File: src/rtl/elevator_pkg.sv
// Shared encodings for the elevator datapath: FSM states, floor codes and
// relative request indexing used by the button decode and the motion FSM.
package elevator_pkg;

  localparam logic [2:0] ST_IDLE      = 3'd0;
  localparam logic [2:0] ST_MOVE_UP   = 3'd1;
  localparam logic [2:0] ST_MOVE_DOWN = 3'd2;
  localparam logic [2:0] ST_ARRIVE    = 3'd3;
  localparam logic [2:0] ST_DOOR_OPEN = 3'd4;

  localparam logic [1:0] FLOOR1 = 2'd0;
  localparam logic [1:0] FLOOR2 = 2'd1;
  localparam logic [1:0] FLOOR3 = 2'd2;
  localparam logic [1:0] FLOOR4 = 2'd3;

  // Request vectors are relative to the car: [0] here, [1] above, [2] below.
  localparam int IDX_HERE  = 0;
  localparam int IDX_ABOVE = 1;
  localparam int IDX_BELOW = 2;

  typedef struct packed {
    logic here;
    logic above;
    logic below;
  } req_groups_t;

  function automatic req_groups_t group_requests(input logic [2:0] up,
                                                 input logic [2:0] down,
                                                 input logic [2:0] in_car);
    req_groups_t g;
    g.here  = up[IDX_HERE]  | down[IDX_HERE]  | in_car[IDX_HERE];
    g.above = up[IDX_ABOVE] | down[IDX_ABOVE] | in_car[IDX_ABOVE];
    g.below = up[IDX_BELOW] | down[IDX_BELOW] | in_car[IDX_BELOW];
    return g;
  endfunction

endpackage

File: src/rtl/elevator_motion_fsm_cycle_timer.sv
// Loadable down-counter shared by travel and door timing; done marks the
// last counted cycle (count of one, or an idle zero).
module cycle_timer #(
  parameter int W = 3
) (
  input  logic         clk,
  input  logic         reset,
  input  logic         load,
  input  logic [W-1:0] load_val,
  output logic         done
);

  logic [W-1:0] count;

  always_ff @(posedge clk or posedge reset) begin
    if (reset) begin
      count <= '0;
    end else if (load) begin
      count <= load_val;
    end else if (count != '0) begin
      count <= count - W'(1);
    end
  end

  assign done = (count <= W'(1));

endmodule

File: src/rtl/elevator_motion_fsm.sv
// Car motion controller: picks a travel direction from relative requests,
// times floor-to-floor moves and door dwell, and reports position/door state.
module elevator_motion_fsm
  import elevator_pkg::*;
#(
  parameter int MOVE_CYCLES = 4,
  parameter int DOOR_CYCLES = 3
) (
  input  logic       clk,
  input  logic       reset,
  input  logic [2:0] ctrl_button_up,
  input  logic [2:0] ctrl_button_down,
  input  logic [2:0] ctrl_button_in,
  input  logic       door_hold,
  output logic [1:0] pos,
  output logic       open,
  output logic       dir_up,
  output logic       moving
);

  localparam int TIMER_MAX = (MOVE_CYCLES > DOOR_CYCLES) ? MOVE_CYCLES : DOOR_CYCLES;
  localparam int TW = $clog2(TIMER_MAX + 1);
  localparam logic [TW-1:0] MOVE_LOAD = TW'(MOVE_CYCLES);
  localparam logic [TW-1:0] DOOR_LOAD = TW'(DOOR_CYCLES);

  logic [2:0]    state;
  logic [2:0]    next_state;
  logic [1:0]    next_pos;
  logic          next_dir;
  logic          hold_reload;
  logic          timer_load;
  logic          timer_done;
  logic [TW-1:0] timer_val;
  req_groups_t   req;
  logic          stop;
  logic          pref;
  logic          opp;
  logic [2:0]    cont_state;
  logic          cont_dir;

  assign req = group_requests(ctrl_button_up, ctrl_button_down, ctrl_button_in);

  // A call in the travel direction is picked up on the way; a call the other
  // way is only taken when nothing lies further ahead of the car.
  assign stop = dir_up
    ? (ctrl_button_in[IDX_HERE] | ctrl_button_up[IDX_HERE]   | (ctrl_button_down[IDX_HERE] & ~req.above))
    : (ctrl_button_in[IDX_HERE] | ctrl_button_down[IDX_HERE] | (ctrl_button_up[IDX_HERE]   & ~req.below));

  // Where to head after an arrival without a stop or after the door closes.
  always_comb begin
    pref       = dir_up ? req.above : req.below;
    opp        = dir_up ? req.below : req.above;
    cont_state = ST_IDLE;
    cont_dir   = dir_up;
    if (pref) begin
      cont_state = dir_up ? ST_MOVE_UP : ST_MOVE_DOWN;
    end else if (opp) begin
      cont_state = dir_up ? ST_MOVE_DOWN : ST_MOVE_UP;
      cont_dir   = ~dir_up;
    end
  end

  always_comb begin
    next_state  = state;
    next_pos    = pos;
    next_dir    = dir_up;
    hold_reload = 1'b0;
    case (state)
      ST_IDLE: begin
        if (req.here) begin
          next_state = ST_DOOR_OPEN;
        end else if (req.above) begin
          next_state = ST_MOVE_UP;
          next_dir   = 1'b1;
        end else if (req.below) begin
          next_state = ST_MOVE_DOWN;
          next_dir   = 1'b0;
        end
      end
      ST_MOVE_UP: begin
        if (timer_done) begin
          next_state = ST_ARRIVE;
          if (pos != FLOOR4) next_pos = pos + 2'd1;
        end
      end
      ST_MOVE_DOWN: begin
        if (timer_done) begin
          next_state = ST_ARRIVE;
          if (pos != FLOOR1) next_pos = pos - 2'd1;
        end
      end
      ST_ARRIVE: begin
        if (stop) begin
          next_state = ST_DOOR_OPEN;
        end else begin
          next_state = cont_state;
          next_dir   = cont_dir;
        end
      end
      ST_DOOR_OPEN: begin
        if (door_hold) begin
          hold_reload = 1'b1;
        end else if (timer_done) begin
          next_state = cont_state;
          next_dir   = cont_dir;
        end
      end
      default: next_state = ST_IDLE;
    endcase
  end

  // The timer is reloaded on every state entry and on each held door cycle.
  assign timer_load = hold_reload | (next_state != state);

  always_comb begin
    timer_val = '0;
    if (next_state == ST_MOVE_UP || next_state == ST_MOVE_DOWN) begin
      timer_val = MOVE_LOAD;
    end else if (next_state == ST_DOOR_OPEN) begin
      timer_val = DOOR_LOAD;
    end
  end

  cycle_timer #(.W(TW)) u_timer (
    .clk      (clk),
    .reset    (reset),
    .load     (timer_load),
    .load_val (timer_val),
    .done     (timer_done)
  );

  always_ff @(posedge clk or posedge reset) begin
    if (reset) begin
      state  <= ST_IDLE;
      pos    <= FLOOR1;
      dir_up <= 1'b1;
      open   <= 1'b0;
      moving <= 1'b0;
    end else begin
      state  <= next_state;
      pos    <= next_pos;
      dir_up <= next_dir;
      open   <= (next_state == ST_DOOR_OPEN);
      moving <= (next_state == ST_MOVE_UP) || (next_state == ST_MOVE_DOWN);
    end
  end

endmodule
File: config.mk
export PLATFORM = ihp-sg13g2
export DESIGN_NAME = elevator_motion_fsm
export DESIGN_NICKNAME = d
export VERILOG_FILES = /design/src/rtl/elevator_pkg.sv /design/src/rtl/elevator_motion_fsm_cycle_timer.sv /design/src/rtl/elevator_motion_fsm.sv
export SDC_FILE = /design/constraint.sdc
export NUM_CORES = 1
export LEC_CHECK = 0
export ABC_AREA = 1
export BUFFER_PORTS_ARGS = -buffer_cell sg13g2_buf_2
export CAP_MARGIN = 10
export CELL_PAD_IN_SITES_DETAIL_PLACEMENT = 0
export CELL_PAD_IN_SITES_GLOBAL_PLACEMENT = 1
export CORE_UTILIZATION = 33
export CTS_CLUSTER_DIAMETER = 200
export DETAILED_ROUTE_END_ITERATION = 12
export GPL_ROUTABILITY_DRIVEN = 0
export HOLD_SLACK_MARGIN = 0.12
export PLACE_DENSITY_LB_ADDON = 0.2
export SYNTH_ARGS = -nofsm -noshare
export SYNTH_HDL_FRONTEND = slang
export SYNTH_SLANG_ARGS = --single-unit
export TNS_END_PERCENT = 100
File: constraint.sdc
create_clock -name clk -period 1.7 [get_ports clk]
set_input_delay 0.255 -clock clk [delete_from_list [all_inputs] [get_ports clk]]
set_output_delay 0.255 -clock clk [all_outputs]
set_load 0.01 [all_outputs]
File: ihp-sg13g2_excerpts/config.mk
# From ihp-sg13g2/config.mk (excerpt)
# A value set with ?= is a default, which the design's own settings replace.
export DONT_USE_CELLS += \
sg13g2_lgcp_1 \
sg13g2_sighold \
sg13g2_slgcp_1 \
sg13g2_dfrbp_2
export MIN_ROUTING_LAYER    ?= Metal2
export MAX_ROUTING_LAYER    ?= Metal5
File: ihp-sg13g2_excerpts/tech.lef
# From ihp-sg13g2/lef/sg13g2_tech.lef (excerpt)
LAYER Metal2
  TYPE ROUTING ;
  DIRECTION VERTICAL ;
  PITCH 0.48 ;
  WIDTH 0.20 ;
END Metal2
LAYER Metal3
  TYPE ROUTING ;
  DIRECTION HORIZONTAL ;
  PITCH 0.42 ;
  WIDTH 0.20 ;
END Metal3
LAYER Metal4
  TYPE ROUTING ;
  DIRECTION VERTICAL ;
  PITCH 0.48 ;
  WIDTH 0.20 ;
END Metal4
LAYER Metal5
  TYPE ROUTING ;
  DIRECTION HORIZONTAL ;
  PITCH 0.42 ;
  WIDTH 0.20 ;
END Metal5
# From ihp-sg13g2/lef/sg13g2_stdcell.lef (excerpt)
SITE CoreSite
  CLASS CORE ;
  SIZE 0.48 BY 3.78 ;
END CoreSite
File: ihp-sg13g2_excerpts/setRC.tcl
# From ihp-sg13g2/setRC.tcl (excerpt)
# Resistance in kohm and capacitance in pF, per um of wire. Final timing uses extracted values instead.
set_layer_rc -layer Metal2 -resistance 2.53519E-03 -capacitance 1.69121E-04
set_layer_rc -layer Metal3 -resistance 1.54329E-03 -capacitance 1.82832E-04
set_layer_rc -layer Metal4 -resistance 6.31424E-04 -capacitance 1.66454E-04
set_layer_rc -layer Metal5 -resistance 6.84051E-04 -capacitance 8.57431E-05
set_wire_rc -signal -resistance 2.07259E-03 -capacitance 1.73072E-04
set_wire_rc -clock -resistance 2.48603E-03 -capacitance 1.44812E-04
File: ihp-sg13g2_excerpts/cells.lib
/* Excerpt of the cell library that the flow read, with its values unchanged. It holds, for a
   selection of cell families, the type with the most total area after synthesis of the first run.
   Some cells of the worst setup path after layout of the first run are included. Delay tables are
   given for some arcs of that path, cut to the rows and columns near its slews and loads.
   Everything else is left out. */
/* ihp-sg13g2/lib/sg13g2_stdcell_typ_1p20V_25C.lib */
library (sg13g2_stdcell_typ_1p20V_25C) {
  delay_model : table_lookup;
  capacitive_load_unit (1,pf);
  leakage_power_unit : "1pW";
  time_unit : "1ns";
  voltage_unit : "1V";
  nom_temperature : 25;
  nom_voltage : 1.2;
  operating_conditions (sg13g2_stdcell_typ_1p20V_25C) {
    process : 1;
    temperature : 25;
    voltage : 1.2;
  }
  lu_table_template (TIMING_DELAY_7x7ds1) {
    variable_1 : input_net_transition;
    variable_2 : total_output_net_capacitance;
  }
  cell (sg13g2_a21oi_1) {
    area : 9.072;
    cell_leakage_power : 114.477;
    pin (Y) {
      direction : "output";
      function : "!((A1*A2)+B1)";
      max_capacitance : 0.3;
    }
    pin (A1) {
      direction : "input";
      capacitance : 0.00301392;
      rise_capacitance : 0.00298592;
      fall_capacitance : 0.00304192;
    }
    pin (A2) {
      direction : "input";
      capacitance : 0.00304949;
      rise_capacitance : 0.00309582;
      fall_capacitance : 0.00300316;
    }
    pin (B1) {
      direction : "input";
      capacitance : 0.00287829;
      rise_capacitance : 0.0029488;
      fall_capacitance : 0.00280779;
    }
  }
  cell (sg13g2_dfrbpq_1) {
    area : 48.9888;
    cell_leakage_power : 510.516;
    pin (Q) {
      direction : "output";
      function : "IQ";
      max_capacitance : 0.3;
    }
    pin (CLK) {
      direction : "input";
      capacitance : 0.00276968;
      rise_capacitance : 0.00296935;
      fall_capacitance : 0.00253673;
    }
    pin (D) {
      direction : "input";
      capacitance : 0.00141962;
      rise_capacitance : 0.00140953;
      fall_capacitance : 0.00142972;
    }
    pin (RESET_B) {
      direction : "input";
      capacitance : 0.00508666;
      rise_capacitance : 0.00509659;
      fall_capacitance : 0.00507838;
    }
    ff (IQ,IQN) {
      clear : "RESET_B'";
      clocked_on : "CLK";
      next_state : "D";
    }
  }
  cell (sg13g2_inv_1) {
    area : 5.4432;
    cell_leakage_power : 63.0032;
    pin (Y) {
      direction : "output";
      function : "!(A)";
      max_capacitance : 0.3;
      timing () {
        related_pin : "A";
        timing_sense : negative_unate;
        timing_type : combinational;
        cell_fall (TIMING_DELAY_7x7ds1) {
          index_1 ("0.0186, 0.0966");
          index_2 ("0.001, 0.0234, 0.039");
          values ( \
            "0.0198838, 0.0721482, 0.106608", \
            "0.0396842, 0.11785, 0.155482" \
          );
        }
      }
    }
    pin (A) {
      direction : "input";
      capacitance : 0.00286745;
      rise_capacitance : 0.0029192;
      fall_capacitance : 0.00281571;
    }
  }
  cell (sg13g2_nand2_2) {
    area : 10.8864;
    cell_leakage_power : 160.595;
    pin (Y) {
      direction : "output";
      function : "!(A*B)";
      max_capacitance : 0.6;
      timing () {
        related_pin : "B";
        timing_sense : negative_unate;
        timing_type : combinational;
        cell_fall (TIMING_DELAY_7x7ds1) {
          index_1 ("0.0966, 0.174");
          index_2 ("0.001, 0.0468");
          values ( \
            "0.0573555, 0.170153", \
            "0.0707263, 0.201703" \
          );
        }
      }
    }
    pin (A) {
      direction : "input";
      capacitance : 0.00559162;
      rise_capacitance : 0.00568422;
      fall_capacitance : 0.00549903;
    }
    pin (B) {
      direction : "input";
      capacitance : 0.00571313;
      rise_capacitance : 0.00595231;
      fall_capacitance : 0.00547395;
    }
  }
  cell (sg13g2_nor2_1) {
    area : 7.2576;
    pin (Y) {
      direction : "output";
      function : "!(A+B)";
      max_capacitance : 0.3;
      timing () {
        related_pin : "A";
        timing_sense : negative_unate;
        timing_type : combinational;
        cell_rise (TIMING_DELAY_7x7ds1) {
          index_1 ("0.0186, 0.0966");
          index_2 ("0.001, 0.0234");
          values ( \
            "0.0419479, 0.172917", \
            "0.0656106, 0.20404" \
          );
        }
      }
    }
    pin (A) {
      direction : "input";
      capacitance : 0.00304068;
      rise_capacitance : 0.00301218;
      fall_capacitance : 0.00306918;
    }
    pin (B) {
      direction : "input";
      capacitance : 0.00291906;
      rise_capacitance : 0.00299277;
      fall_capacitance : 0.00284534;
    }
  }
  cell (sg13g2_o21ai_1) {
    area : 9.072;
    pin (Y) {
      direction : "output";
      function : "!((A1+A2)*B1)";
      max_capacitance : 0.3;
      timing () {
        related_pin : "A2";
        timing_sense : negative_unate;
        timing_type : combinational;
        cell_rise (TIMING_DELAY_7x7ds1) {
          index_1 ("0.0186, 0.0966");
          index_2 ("0.001, 0.0234, 0.039");
          values ( \
            "0.0584838, 0.216364, 0.323736", \
            "0.0878974, 0.251992, 0.359716" \
          );
        }
      }
    }
    pin (A1) {
      direction : "input";
      capacitance : 0.00337155;
      rise_capacitance : 0.00346418;
      fall_capacitance : 0.00327892;
    }
    pin (A2) {
      direction : "input";
      capacitance : 0.0033406;
      rise_capacitance : 0.00352754;
      fall_capacitance : 0.00315366;
    }
    pin (B1) {
      direction : "input";
      capacitance : 0.00320963;
      rise_capacitance : 0.00329962;
      fall_capacitance : 0.00311964;
    }
  }
}
======== Word-level counts from Yosys, hierarchy flattened ========
Cells that the tools add are included.
operators by class
  equality and inequality tests ........... 18
  muxes and demuxes ....................... 35
  bitwise gates (word level) .............. 16
  $lt $le $gt $ge ......................... 1
  $add $sub $neg .......................... 3
  reduce and logical (&&, ||, !) cells .... 10
operator list
  kind                   number
  $mux W3                10
  $mux W2                9
  $ne A2 B2 Y1 const B   9
  $mux W1                13
  $pmux W3 S4            1
  $or A1 B1 Y1           11
  $eq A3 B2 Y1 const B   3
  $eq A3 B1 Y1 const B   2
  $eq A3 B3 Y1 const B   2
  $reduce_and A6 Y1      1
  $reduce_bool A2 Y1     3
  $reduce_bool A3 Y1     2
  $reduce_and A5 Y1      1
  $pmux W2 S2            1
  $le A3 B1 Y1 const B   1
  $logic_not A3 Y1       1
  $ne A3 B3 Y1           1
  $ne A3 B3 Y1 const B   1
  $not A1 Y1             3
  $pmux W1 S3            1
  $sub A3 B1 Y3 const B  1
  $add A2 B1 Y2 const B  1
  $and A1 B1 Y1          2
  $reduce_or A2 Y1       1
  other kinds (2)        2
word-level totals
  output and inout bits ................... 5
  logic and storage cells ................. 89
  bits in registers ....................... 11

======== Depth between registers and ports, before layout ========
Gate-level depths: netlist of the first run.
  depth after elaboration ................. 12
  depth in mapped cells ................... 16
  depth with buffers taken out ............ 16

======== Cells and area by module ========
A second synthesis of the first run with hierarchy kept.
unflattened totals
  cell total of the unflattened synthesis .. 106
  area total of the unflattened synthesis .. 1349.9 sq um
by module, submodules not included
  module               times used  sequential area each (sq um)  cells an instance  area an instance (sq um)
  elevator_motion_fsm  1           342.9                         87                 1068.6
  cycle_timer          1           147.0                         19                 281.2

======== Worst setup path after synthesis of the first run ========
Ideal clock, no wire load.
  path kind ............................... in2reg
  start point ............................. in ctrl_button_up[2]
  end point ............................... reg u_timer.count[0]
  setup slack ............................. 0.438 ns
  data required time ...................... 1.582 ns
  setup time .............................. 0.118 ns
  buffers on the path ..................... 0
  data arrival time ....................... 1.143 ns
  stages .................................. 15
  cells stage by stage .................... nor2_2 > nand2_2 > nand2_2 > a21oi_1 > nand2_1 > nand2_1 > nand2_2 > nor2b_1 > nor2_1 > nor2_2 > inv_1 > nor2_1 > nor2b_2 > nand3b_1 > nand2b_1
on the way
  cells in the longest elaborated chain, start to end .. 12
  elaborated cells between the ends (all ways) .. 27
  classes of those cells .................. 4 x eq/ne; 15 x mux; 6 x bitwise; 2 x reduce/logical
ends and longest elaborated chain
  what                                           RTL line                                                RTL
  start, declared                                elevator_motion_fsm.sv:11                               input logic [2:0] ctrl_button_up,
  $or A1 B1 Y1 * (2 in series)                   elevator_pkg.sv:33                                      g.below = up[IDX_BELOW] | down[IDX_BELOW] | in_car[IDX_BELOW];
  $mux W1 or $not A1 Y1 (tied branches)          elevator_motion_fsm.sv:52, elevator_motion_fsm.sv:47
  $mux W2 or $and A1 B1 Y1 (tied branches)       elevator_motion_fsm.sv:57, elevator_motion_fsm.sv:47
  $mux W2 or $or A1 B1 Y1 (tied branches)        elevator_motion_fsm.sv:55, elevator_motion_fsm.sv:47
  $mux W3 or $mux W1 (tied branches)             elevator_motion_fsm.sv:103, elevator_motion_fsm.sv:46
  $mux W3 (on tied branches)                     elevator_motion_fsm.sv:101, elevator_motion_fsm.sv:93
  $pmux W3 S4 *                                  elevator_motion_fsm.sv:68                               case (state)
  $eq A3 B3 Y1, or another cell as far along     elevator_motion_fsm.sv:119                              end else if (next_state == ST_DOOR_OPEN) begin
  $mux W2 or $logic_or A1 B1 Y1 (tied branches)  elevator_motion_fsm.sv:119, elevator_motion_fsm.sv:117
  $mux W3                                        elevator_motion_fsm.sv:117                              if (next_state == ST_MOVE_UP || next_state == ST_MOVE_DOWN) begin
  $mux W3                                        elevator_motion_fsm_cycle_timer.sv:18                   end else if (load) begin
  end signal, assigned                           elevator_motion_fsm_cycle_timer.sv:19                   count <= load_val;
  end signal, assigned                           elevator_motion_fsm_cycle_timer.sv:21                   count <= count - W'(1);
  end, declared                                  elevator_motion_fsm_cycle_timer.sv:13                   logic [W-1:0] count;
Every way passes the cells marked *; elsewhere a longest branch is shown, timed or not.
A chain may end at the register's enable or synchronous reset.

======== Worst setup path after layout of the first run ========
  start point ............................. reg u_timer.count[1]
  end point ............................... reg u_timer.count[0]
on the way
  cells in the longest elaborated chain, start to end .. 8
  elaborated cells between the ends (all ways) .. 16
  classes of those cells .................. 1 x order compare; 4 x eq/ne; 7 x mux; 1 x bitwise; 3 x reduce/logical
ends and longest elaborated chain
  what                                           RTL line                                                RTL
  $le A3 B1 Y1                                   elevator_motion_fsm_cycle_timer.sv:25                   assign done = (count <= W'(1));
  $mux W3                                        elevator_motion_fsm.sv:103                              end else if (timer_done) begin
  $mux W3                                        elevator_motion_fsm.sv:101                              if (door_hold) begin
  $pmux W3 S4                                    elevator_motion_fsm.sv:68
  $eq A3 B3 Y1, or another cell as far along     elevator_motion_fsm.sv:119
  $mux W2 or $logic_or A1 B1 Y1 (tied branches)  elevator_motion_fsm.sv:119, elevator_motion_fsm.sv:117
  $mux W3                                        elevator_motion_fsm.sv:117
  $mux W3                                        elevator_motion_fsm_cycle_timer.sv:18
Several ways; a longest one is shown, not always the timed one.

======== Use of the excerpt's cells after synthesis of the first run ========
instances and area
  cell              number  area (sq um)
  dfrbpq_1          10      489.9
  nand2_2           16      174.2
  a21oi_1           8       72.6
  inv_1             12      65.3
  o21ai_1           5       45.4
  nor2_1            6       43.5
  other types (19)  53      537.0
  total             110     1427.9

======== Slew, load and delay along the final worst setup path of the first run ========
Extracted parasitics: loads include the wires, and delays are computed at the effective capacitance, not at the whole load.
launch
  path kind ............................... reg2reg
  launch clock arrival .................... 0.1597 ns
arc by arc
  cell      timing arc  edge in and out  wire delay to the input (ns)  input transition (ns)  fanout  load capacitance (pF)  arc delay (ns)  arrival at the output (ns)
  dfrbpq_1  CLK to Q    rise to fall     0.0000                        0.0580                 3       0.0173                 0.2131          0.3728
  nor2_2    B to Y      fall to rise     0.0001                        0.0609                 3       0.0184                 0.1006          0.4736
  inv_1     A to Y      rise to fall     0.0003                        0.0958                 5       0.0267                 0.1251          0.5990
  o21ai_1   A2 to Y     fall to rise     0.0000                        0.0962                 1       0.0065                 0.1281          0.7271
  nand2_2   B to Y      rise to fall     0.0000                        0.1058                 2       0.0090                 0.0790          0.8062
  nor2b_1   A to Y      fall to rise     0.0001                        0.0461                 3       0.0130                 0.1167          0.9229
  nor2_1    B to Y      rise to fall     0.0001                        0.1243                 1       0.0060                 0.0660          0.9890
  nor2_2    B to Y      fall to rise     0.0000                        0.0522                 1       0.0039                 0.0494          1.0384
  inv_1     A to Y      rise to fall     0.0000                        0.0398                 2       0.0077                 0.0430          1.0814
  nor2_1    A to Y      fall to rise     0.0001                        0.0328                 2       0.0073                 0.0833          1.1648
  nor2b_2   B_N to Y    rise to rise     0.0001                        0.0783                 2       0.0115                 0.1387          1.3035
  nand3b_1  B to Y      rise to fall     0.0001                        0.0775                 1       0.0039                 0.0933          1.3970
  nand2b_1  B to Y      fall to rise     0.0000                        0.0644                 1       0.0022                 0.0455          1.4425
end of the path
  data arrival time ....................... 1.4425 ns
  data required time ...................... 1.7482 ns
  setup slack ............................. 0.3057 ns

==> results of run 1 <==
## power groups by stage
stage | sequential (uW) | combinational, uW | clock, uW
after floorplan | 542 | 478 | 0
after global placement | 548 | 638 | 0
after detailed placement | 547 | 639 | 0
after CTS | 542 | 643 | 88.8
after global routing | 552 | 721 | 97.5
final | 541 | 635 | 87.1
## cells in the mapped netlist
cell type and number:
nor2_1 6, o21ai_1 5, inv_1 12, nand2_1 14, xnor2_1 2, a22oi_1 1, a21o_1 1, a21oi_1 8
nor3_2 3, inv_2 3, nor3_1 4, nand2b_2 1, nor2b_1 2, nand4_1 1, nand3b_1 2, nand2_2 16
or3_1 1, a221oi_1 1, nand2b_1 1, dfrbpq_1 10, inv_4 2, nor2b_2 2, nor2_2 5, nand3_1 6
xor2_1 1
## stage by stage
stage,worst slack [ns],area [um2],util (%)
finish,0.3057,1622,38.67
global route,0.1191,1622,38.67
CTS,0.2730,1622,38.67
detailed placement,0.2036,1595,38.02
global placement,0.2210,1595,38.02
floorplan,0.4384,1428,-
## worst min-delay path by stage
stage,endpoint
after detailed placement,pos[0]
after CTS,pos[0]
after global routing,pos[0]
final,pos[0]
after floorplan,u_timer.count[2]
after global placement,pos[0]
## layer usage
metal | wire [um] | share of wire, %
Metal5 | 0 | 0
Metal4 | 21 | 0.80
Metal3 | 1131 | 43
Metal2 | 1457 | 56
## kinds of logic (layout without fill, tap and decap cells)
kind of cell	after synthesis	in the layout
xor gates and xnor gates	3	3
DFF	10	10
buffers and inverters	17	39
AOI/OAI and AO/OA	16	16
and+or+nand+nor	64	64
## area by class of cell
class                           instances  area, um2
Fill cell                             291       2573
Multi-Input combinational cell         83      829.2
Sequential cell                        10      489.9
Timing Repair Buffer                   19      166.9
Inverter                               17      108.9
Clock buffer                            3      27.22
## critical path, delay by kind of cell (launching register included)
kind | cells | cell delay (ns)
flip-flops | 1 | 0.21
buffers and inverters | 2 | 0.17
AND/OR/NAND/NOR | 9 | 0.78
AO/OA/AOI/OAI | 1 | 0.13
## sequential cells by signal, indices dropped and copies added, names as in the netlist
register,cells
u_timer.count,3
dir_up,1
moving,1
state,2
pos,2
open,1
==> flow_metrics.tcl, run 1 <==
set metrics [dict create \
    crit_path_cell_trace "nor2_2 > inv_1 > o21ai_1 > nand2_2 > nor2b_1 > nor2_1 > nor2_2 > inv_1 > nor2_1 > nor2b_2 > nand3b_1 > nand2b_1" \
    metal2_usage_pct 9.766 \
    drv_fanout 0 \
    drt_iter0_markers 7 \
    grt_overflow 0 \
    yosys_warnings 1 \
    cp-endpoint "u_timer.count[0]" \
    final_cells 132 \
    rsz0062_at_grt "no" \
    grt_usage_pct 3.826 \
    ys_seq_area_share_pct 34.31 \
    power_frac_seq_pct 42.8 \
    post_drt_wl_per_cell_um 19.77 \
    r2r_cells 12 \
    dp_hpwl_um 2182 \
    clk_latency_ns 0.16 \
    firstDrtPassIters 4 \
    cts_resized 0 \
    min_from "pos[0]" \
    setup_viol 0 \
    rows 17 \
    status "finished, final reports clean" \
    drc 0 \
    ys_types 25 \
    synth-compound-area-share_pct 10.93 \
    cts.path.max_buffers 2 \
    cts_buffers 3 \
    cts_hold_buf 0 \
    use_metal4_pct 0 \
    cp-end-kind "flop" \
    antenna_found_initial 0 \
    ys_seq_elements 10 \
    ant_nets 0 \
    yosysTopAreaCell "dfrbpq_1" \
    max_slew_margin_pct 92.96 \
    hold_viol 0 \
    fmax_mhz 717.2 \
    synthToLayoutAreaGrowth_pct 13.60 \
    holdWs_ns 0.3287 \
    final_max_slew_viol_count 0 \
    grt_pass1_wl_um 4262 \
    final_common_cell "buf_2" \
    power.density_nw_per_um2 778.8 \
    htreeDepth 1 \
    fin_crit_sh_pct 82.02 \
    nets 146 \
    r2r_slack_ns 0.31 \
    start_util_pct 34.04 \
    worst_pin_slew_ns 0.1766 \
    grt.busiest_layer "Metal2" \
    clkTransAtPathRegs_ns 0.06 \
    finalSetupTns_ns 0 \
    min_path_type "flop to flop" \
    cts_tree "built" \
    synth_area_leaders "dfrbpq_1 34%, nand2_2 12%, nand2_1 7.1%, a21oi_1 5.1%, inv_1 4.6%" \
    rr_startpoint "u_timer.count[1]" \
    grt_pass1_vias 769 \
    leakagePower_uw 0.1650 \
    startpoint "u_timer.count[1]" \
    required_ns 1.75 \
    tap_cells 0 \
    critPathSlowestCell "dfrbpq_1" \
    die_area_um2 10160 \
    ios 17 \
    synth_xor_area_share_pct 3.050 \
    critPathLaunchType "flop" \
    dieWidth_um 100.8 \
    slowest_delay_ns 0.21 \
    crit_fanout 5 \
    skew_ns 0.004698 \
    hold_depth 2 \
    power.switching_uw 487.7 \
    synthesis.area_um2 1428 \
    postSynthAreaPerCell_um2 12.98 \
    p_clk_share_pct 6.9 \
    peakVddDrop_mv 5.791 \
    yosys.area_share.simple_pct 44.09 \
    layout_common_cells "19 x buf_2, 16 x nand2_2, 14 x nand2_1" \
    syn-num-nets 122 \
    clock-sinks 10 \
    power_uw 1263 \
    r2r_end "u_timer.count[0]" \
    cts_setup_buffers 0 \
    grt_max_degree 8 \
    n_antenna_cell 0 \
    synth_comb_area_leader "simple AND/OR/NAND/NOR gates" \
    fin_crit_ns 1.394 \
    io_buffer_count 16 \
    clockRootBuffer "buf_2" \
    layout-drive-gt1-share_pct 38.64 \
    die_h_um 100.8 \
    pwr-share-comb_pct 50.3 \
    place_inst 129 \
    core_um2 4195 \
    swShare_pct 38.61 \
    vias_per_cell 5.674 \
    wirelength_um 2609 \
    muxShareOfSynthArea_pct 0 \
    internal_power_uw 775.4 \
    grt_use_metal3_pct 6.006 \
    synth_top_area_share_pct 34.31 \
    cp.arrival_ns 1.44 \
    synth_cells 110 \
    path_class "flop to flop" \
    drv_cap 0 \
    num_vias 749 \
]
No activity file was read; power rests on OpenSTA's default activity.
==> run 2: changes to the inputs <==
Clock period 1.7 ns to 1.2 ns, I/O delays scaled along.
==> run 2 against run 1 <==
Combinational power is 91% higher. Highest routed layer unchanged. The flow now finishes with violations (negative setup slack). Sequential share of layout area down 5.2 points. Register-to-register slack worse by 0.41 ns. Count of clock-buffer cells in the layout rose by 1. Sequential power up 41%. Clock skew shrank 0.0039 ns.
==> flow_metrics.tcl, run 2 (synthesized netlist as in run 1, its figures left out) <==
set metrics [dict create \
    post_drt_wl_per_cell_um 16.05 \
    nFillCells 275 \
    reg.largest.list "u_timer.count (3), pos (2), state (2)" \
    die_h_um 100.8 \
    n_antenna_cell 0 \
    worst_pin_slew_ns 0.1484 \
    start_util_pct 34.04 \
    p_clk_share_pct 6.0 \
    rr_startpoint "state[0]" \
    hold_viol 0 \
    startpoint "state[0]" \
    r2r_end "u_timer.count[0]" \
    clkTransAtPathRegs_ns 0.06 \
    cp.arrival_ns 1.35 \
    cts.path.max_buffers 2 \
    tap_cells 0 \
    worst_slack_ns -0.1092 \
    crit_path_cell_trace "inv_4 > buf_1 > buf_1 > nor3_1 > nor2_1 > a21o_1 > buf_1 > nand3_1 > nand3_1 > nor2b_2 > nand3b_1 > nand2b_1" \
    firstDrtPassIters 4 \
    setup_viol 3 \
    final_max_slew_viol_count 0 \
    seq_area_um2 499.0 \
    die_area_um2 10160 \
    power_frac_seq_pct 36.4 \
    drv_fanout 0 \
    dr.max_layer_used "Metal4" \
    regMostFlops "u_timer.count" \
    ios 17 \
    skew_ns 0.0008353 \
    dp_hpwl_um 2349 \
    internal_power_uw 1308 \
    rows 17 \
    drc 0 \
    metal3WireLength_um 1222 \
    grt_pass1_vias 886 \
    htreeDepth 1 \
    slowest_delay_ns 0.21 \
    core_um2 4195 \
    cts_buffers 3 \
    critPathSlowestCell "dfrbpq_2" \
    antenna_found_initial 0 \
    min_path_type "flop to flop" \
    drt_iter0_markers 39 \
    grt_max_degree 7 \
    clock-sinks 10 \
    clockRootBuffer "buf_2" \
    fin_crit_sh_pct 109.1 \
    final_common_cell "buf_1" \
    wl_metal2_um 1593 \
    status "complete, but fails checks" \
    ant_nets 0 \
    max_slew_margin_pct 94.08 \
    fmax_mhz 763.8 \
    r2r_cells 12 \
    leakagePower_uw 0.1448 \
    dieWidth_um 100.8 \
    r2r_slack_ns -0.11 \
    cp-end-kind "flop" \
    largest_reg_flops 3 \
    cp_common_cell "buf_1" \
    pwr-share-comb_pct 57.6 \
    peakVddDrop_mv 5.358 \
    route.metal4.wl_um 40 \
    drv_cap 0 \
    fin_crit_ns 1.309 \
    cp-endpoint "u_timer.count[0]" \
    crit_fanout 4 \
    required_ns 1.25 \
    grt_overflow 0 \
    grt_pass1_wl_um 4636 \
    rsz0062_at_grt "yes" \
    layout_common_cells "45 x buf_1, 23 x buf_2, 16 x nand2_2" \
    violations "negative setup slack" \
    wirelength_um 2857 \
    critPathLaunchType "flop" \
    power.switching_uw 784.4 \
    path_class "flop to flop" \
    grt_usage_pct 4.138 \
    cts_tree "built" \
    power_uw 2093 \
    clk_latency_ns 0.16 \
    nets 191 \
    layout-drive-gt1-share_pct 36.52 \
    multiInputGateArea_um2 854.6 \
    io_buffer_count 16 \
    fin_util_pct 47.62 \
    swShare_pct 37.48 \
    vias_per_cell 4.781 \
    num_vias 851 \
    synthToLayoutAreaGrowth_pct 39.90 \
    power.density_nw_per_um2 1048 \
]
-- run 2: power groups by stage --
stage | registers (uW) | logic [uW] | clock network (uW)
after floorplan | 771 | 677 | 0
after global placement | 762 | 1090 | 0
after detailed placement | 762 | 1110 | 0
after CTS | 761 | 1160 | 129
after global routing | 772 | 1360 | 139
final | 762 | 1210 | 125
-- run 2: worst min-delay path by stage --
stage	cells after the start	slack, ns	startpoint	to
3_5_place_dp	2	0.30	pos[0]	pos[0]
4_1_cts	2	0.32	pos[0]	pos[0]
3_3_place_gp	2	0.30	pos[0]	pos[0]
2_1_floorplan	2	0.29	u_timer.count[2]	u_timer.count[2]
5_1_grt	2	0.35	reset	moving
6_report	2	0.32	pos[0]	pos[0]
-- run 2: final cells by class --
type	count	share of cell area, %
Sequential cell	10	24.98
Clock buffer	4	1.726
Inverter	17	5.450
Timing Repair Buffer	64	25.07
Multi-Input combinational cell	83	42.78
-- run 2: what timing repair did --
item,4_1_cts,5_1_grt
setup buffers,4,5
hold buffers,0,0
pin swaps,7,5
endpoints found under the setup margin,3,6
resized for setup,5,6
-- run 2: worst max-delay path: cells and delay by family, from the launching register on --
family	cells	cell delay, ns
AND/OR/NAND/NOR	7	0.59
buffers and inverters	4	0.25
flip-flops	1	0.21
AO/OA/AOI/OAI	1	0.14
-- run 2: metrics by stage --
step	cell area [um2]	hold slack, ns	cells	setup WS [ns]	TNS, ns
final	1998	0.3193	178	-0.1092	-0.2971
after global placement	1869	0.3004	166	-0.1399	-0.3841
after global routing	1998	0.3453	178	-0.2544	-0.8229
after floorplan	1430	0.2907	110	0.01277	0
after CTS	1949	0.3196	174	-0.08300	-0.2122
after detailed placement	1869	0.3035	166	-0.1518	-0.4450
-- run 2: metal layers --
metal,vias to the layer above,GRT usage (%)
Metal5,-,0
Metal4,0,0
Metal3,6,6.719
Metal2,349,10.26
Metal1,496,-
==> run 3: changes to the inputs <==
Settings changed: ABC_AREA 1 to not set, CORE_AREA set to 18 18 81 84, CORE_UTILIZATION 33 to not set, DIE_AREA set to 0 0 99 102.
==> run 3 against run 2 <==
The run still ends with negative setup slack unresolved. Count of clock-buffer cells in the layout did not move. Core utilization fell by 2.2 points. Clock skew grew 0.0039 ns. Wire length down 0.70%. Area after synthesis grew 0.25%. Via count is 7.4% lower. Sequential cell count is the same. Global-route usage about the same. Fmax grew 2.0%. Synthesized cell count down 15%.
==> flow_metrics.tcl, run 3 <==
set metrics [dict create \
    grt_pass1_wl_um 4564 \
    clkTransAtPathRegs_ns 0.06 \
    layout-drive-gt1-share_pct 26.17 \
    violations "negative setup slack" \
    r2r_end "u_timer.count[1]" \
    io_buffer_count 16 \
    drt_iter0_markers 29 \
    pwr-share-comb_pct 49.4 \
    clockRootBuffer "buf_2" \
    syn-num-nets 105 \
    fin_crit_ns 1.284 \
    drv_cap 0 \
    setup_viol 5 \
    htreeDepth 1 \
    antenna_found_initial 0 \
    grt_max_degree 9 \
    grt_pass1_vias 799 \
    leakagePower_uw 0.1436 \
    firstDrtPassIters 4 \
    synthTopCellsByCount "13 x o21ai_1, 10 x dfrbpq_1, 8 x a21oi_1" \
    internal_power_uw 1087 \
    power.density_nw_per_um2 854.0 \
    ys_seq_elements 10 \
    grt_usage_pct 4.099 \
    synth_top_area_share_pct 34.22 \
    dp_hpwl_um 2391 \
    fmax_mhz 778.8 \
    die_area_um2 10100 \
    layout_common_cells "35 x buf_1, 22 x buf_2, 13 x o21ai_1" \
    crit_fanout 5 \
    synthToLayoutAreaGrowth_pct 27.12 \
    power_uw 1554 \
    swShare_pct 30.03 \
    skew_ns 0.004761 \
    tap_cells 0 \
    yosysTopAreaCell "dfrbpq_1" \
    max_slew_margin_pct 91.49 \
    ant_nets 0 \
    drv_fanout 0 \
    startpoint "state[1]" \
    grt_overflow 0 \
    n_antenna_cell 0 \
    synth_ff_type "dfrbpq_1" \
    drc 0 \
    cts.path.max_buffers 2 \
    cts_hold_buf 0 \
    largest_reg_flops 3 \
    required_ns 1.25 \
    rsz0062_at_grt "yes" \
    path_class "flop to flop" \
    synth_cells 93 \
    final_max_slew_viol_count 0 \
    power_frac_seq_pct 42.6 \
    ios 17 \
    worst_slack_ns -0.08395 \
    num_vias 788 \
    yosys_warnings 1 \
    hold_viol 0 \
    wirelength_um 2837 \
    min_path_type "input pin to async pin" \
    rows 17 \
    nets 162 \
    dieWidth_um 99 \
    cts_buffers 3 \
    r2r_cells 8 \
    p_clk_share_pct 8.1 \
    clock-sinks 10 \
    synthesis.area_um2 1432 \
    die_h_um 102 \
    regMostFlops "u_timer.count" \
    cp.arrival_ns 1.33 \
    peakVddDrop_mv 2.800 \
    start_util_pct 35.70 \
    status "complete, but fails checks" \
    worst_pin_slew_ns 0.2135 \
    core_um2 4010 \
    synth_area_leaders "dfrbpq_1 34%, o21ai_1 8.2%, buf_16 6.3%, mux2_1 6.3%, a21oi_1 5.1%" \
    reg.largest.list "u_timer.count (3), pos (2), state (2)" \
    final_common_cell "buf_1" \
    vias_per_cell 5.289 \
    cts_tree "built" \
    critPathLaunchType "flop" \
    fin_util_pct 45.38 \
    clk_latency_ns 0.16 \
    cp-end-kind "flop" \
    place_ws_ns -0.1858 \
    power.switching_uw 466.8 \
    ys_seq_area_share_pct 34.22 \
    fin_crit_sh_pct 107.0 \
    postSynthAreaPerCell_um2 15.39 \
    r2r_slack_ns -0.08 \
    post_drt_wl_per_cell_um 19.04 \
    ys_types 28 \
    yosysMostFrequentCell "o21ai_1" \
    place_area_um2 1696 \
    final_area_um2 1820 \
    rr_startpoint "state[1]" \
]
-- run 3: cell types whose count changed after synthesis, sizes merged, moves of 3 or more --
cell	previous run	this run
nand2	30	5
inv	17	7
o21ai	5	13
mux2	0	5
nor2	11	6
or2	0	5
nor3	7	3
buf	0	3
nand3	6	3
-- run 3: repair_timing --
action                     in CTS  in global routing
setup buffers                  10                  1
gates cloned                    0                  0
pin swaps                       9                  8
setup endpoints to repair       4                  5
resized for setup               3                  0
-- run 3: worst max-delay path by stage --
stage / cells after the start / endpoint
CTS: 8 / u_timer.count[1]
finish: 8 / u_timer.count[1]
global route: 8 / u_timer.count[1]
global placement: 8 / u_timer.count[2]
detailed placement: 8 / u_timer.count[0]
floorplan: 7 / u_timer.count[0]
-- run 3: layout make-up --
type | instances | area, um2
fillers | 264 | 2190
multi-input cells | 73 | 792.9
flip-flops and latches | 10 | 497.1
repair buffers | 55 | 457.2
inverters | 7 | 38.10
clock buffers | 4 | 34.47
-- run 3: cells by family (layout without fill, tap and decap cells) --
family | after synthesis | in the layout | synth area share (%)
AO/OA/AOI/OAI | 28 | 28 | 19.64
AND/OR/NAND/NOR | 39 | 39 | 28.14
flip-flops | 10 | 10 | 34.22
multiplexers | 5 | 5 | 6.337
buffers and inverters | 10 | 66 | 10.65
XOR/XNOR | 1 | 1 | 1.014
-- run 3: critical path, stage by stage (launching register included) --
cell      delay (ns)
dfrbpq_2        0.21
buf_2           0.10
or2_1           0.11
nor2_2          0.05
a221oi_1        0.20
mux2_1          0.20
nand3_1         0.05
buf_4           0.10
mux2_1          0.15
-- run 3: layer usage --
| layer | global-route usage (%) | vias to the layer above | routed length [um] |
|---|---|---|---|
| Metal3 | 5.463 | 7 | 1105 |
| Metal2 | 11.57 | 333 | 1702 |
| Metal1 | - | 448 | - |
| Metal4 | 0 | 0 | 29 |
| Metal5 | 0 | - | 0 |
-- run 3: stage by stage --
step	TNS, ns	hold slack [ns]	instances
6_report	-0.2806	0.2459	149
2_1_floorplan	-0.2556	0.3219	93
4_1_cts	-0.2309	0.2433	149
5_1_grt	-0.6961	0.2400	149
3_5_place_dp	-0.6662	0.3715	136
3_3_place_gp	-0.4374	0.3630	136
-- run 3: power by group through the flow --
stage | combinational [uW] | clock, uW | sequential (uW)
2_1_floorplan | 536 | 0 | 670
3_3_place_gp | 671 | 0 | 666
3_5_place_dp | 680 | 0 | 667
4_1_cts | 766 | 129 | 664
5_1_grt | 855 | 145 | 672
6_report | 767 | 126 | 661
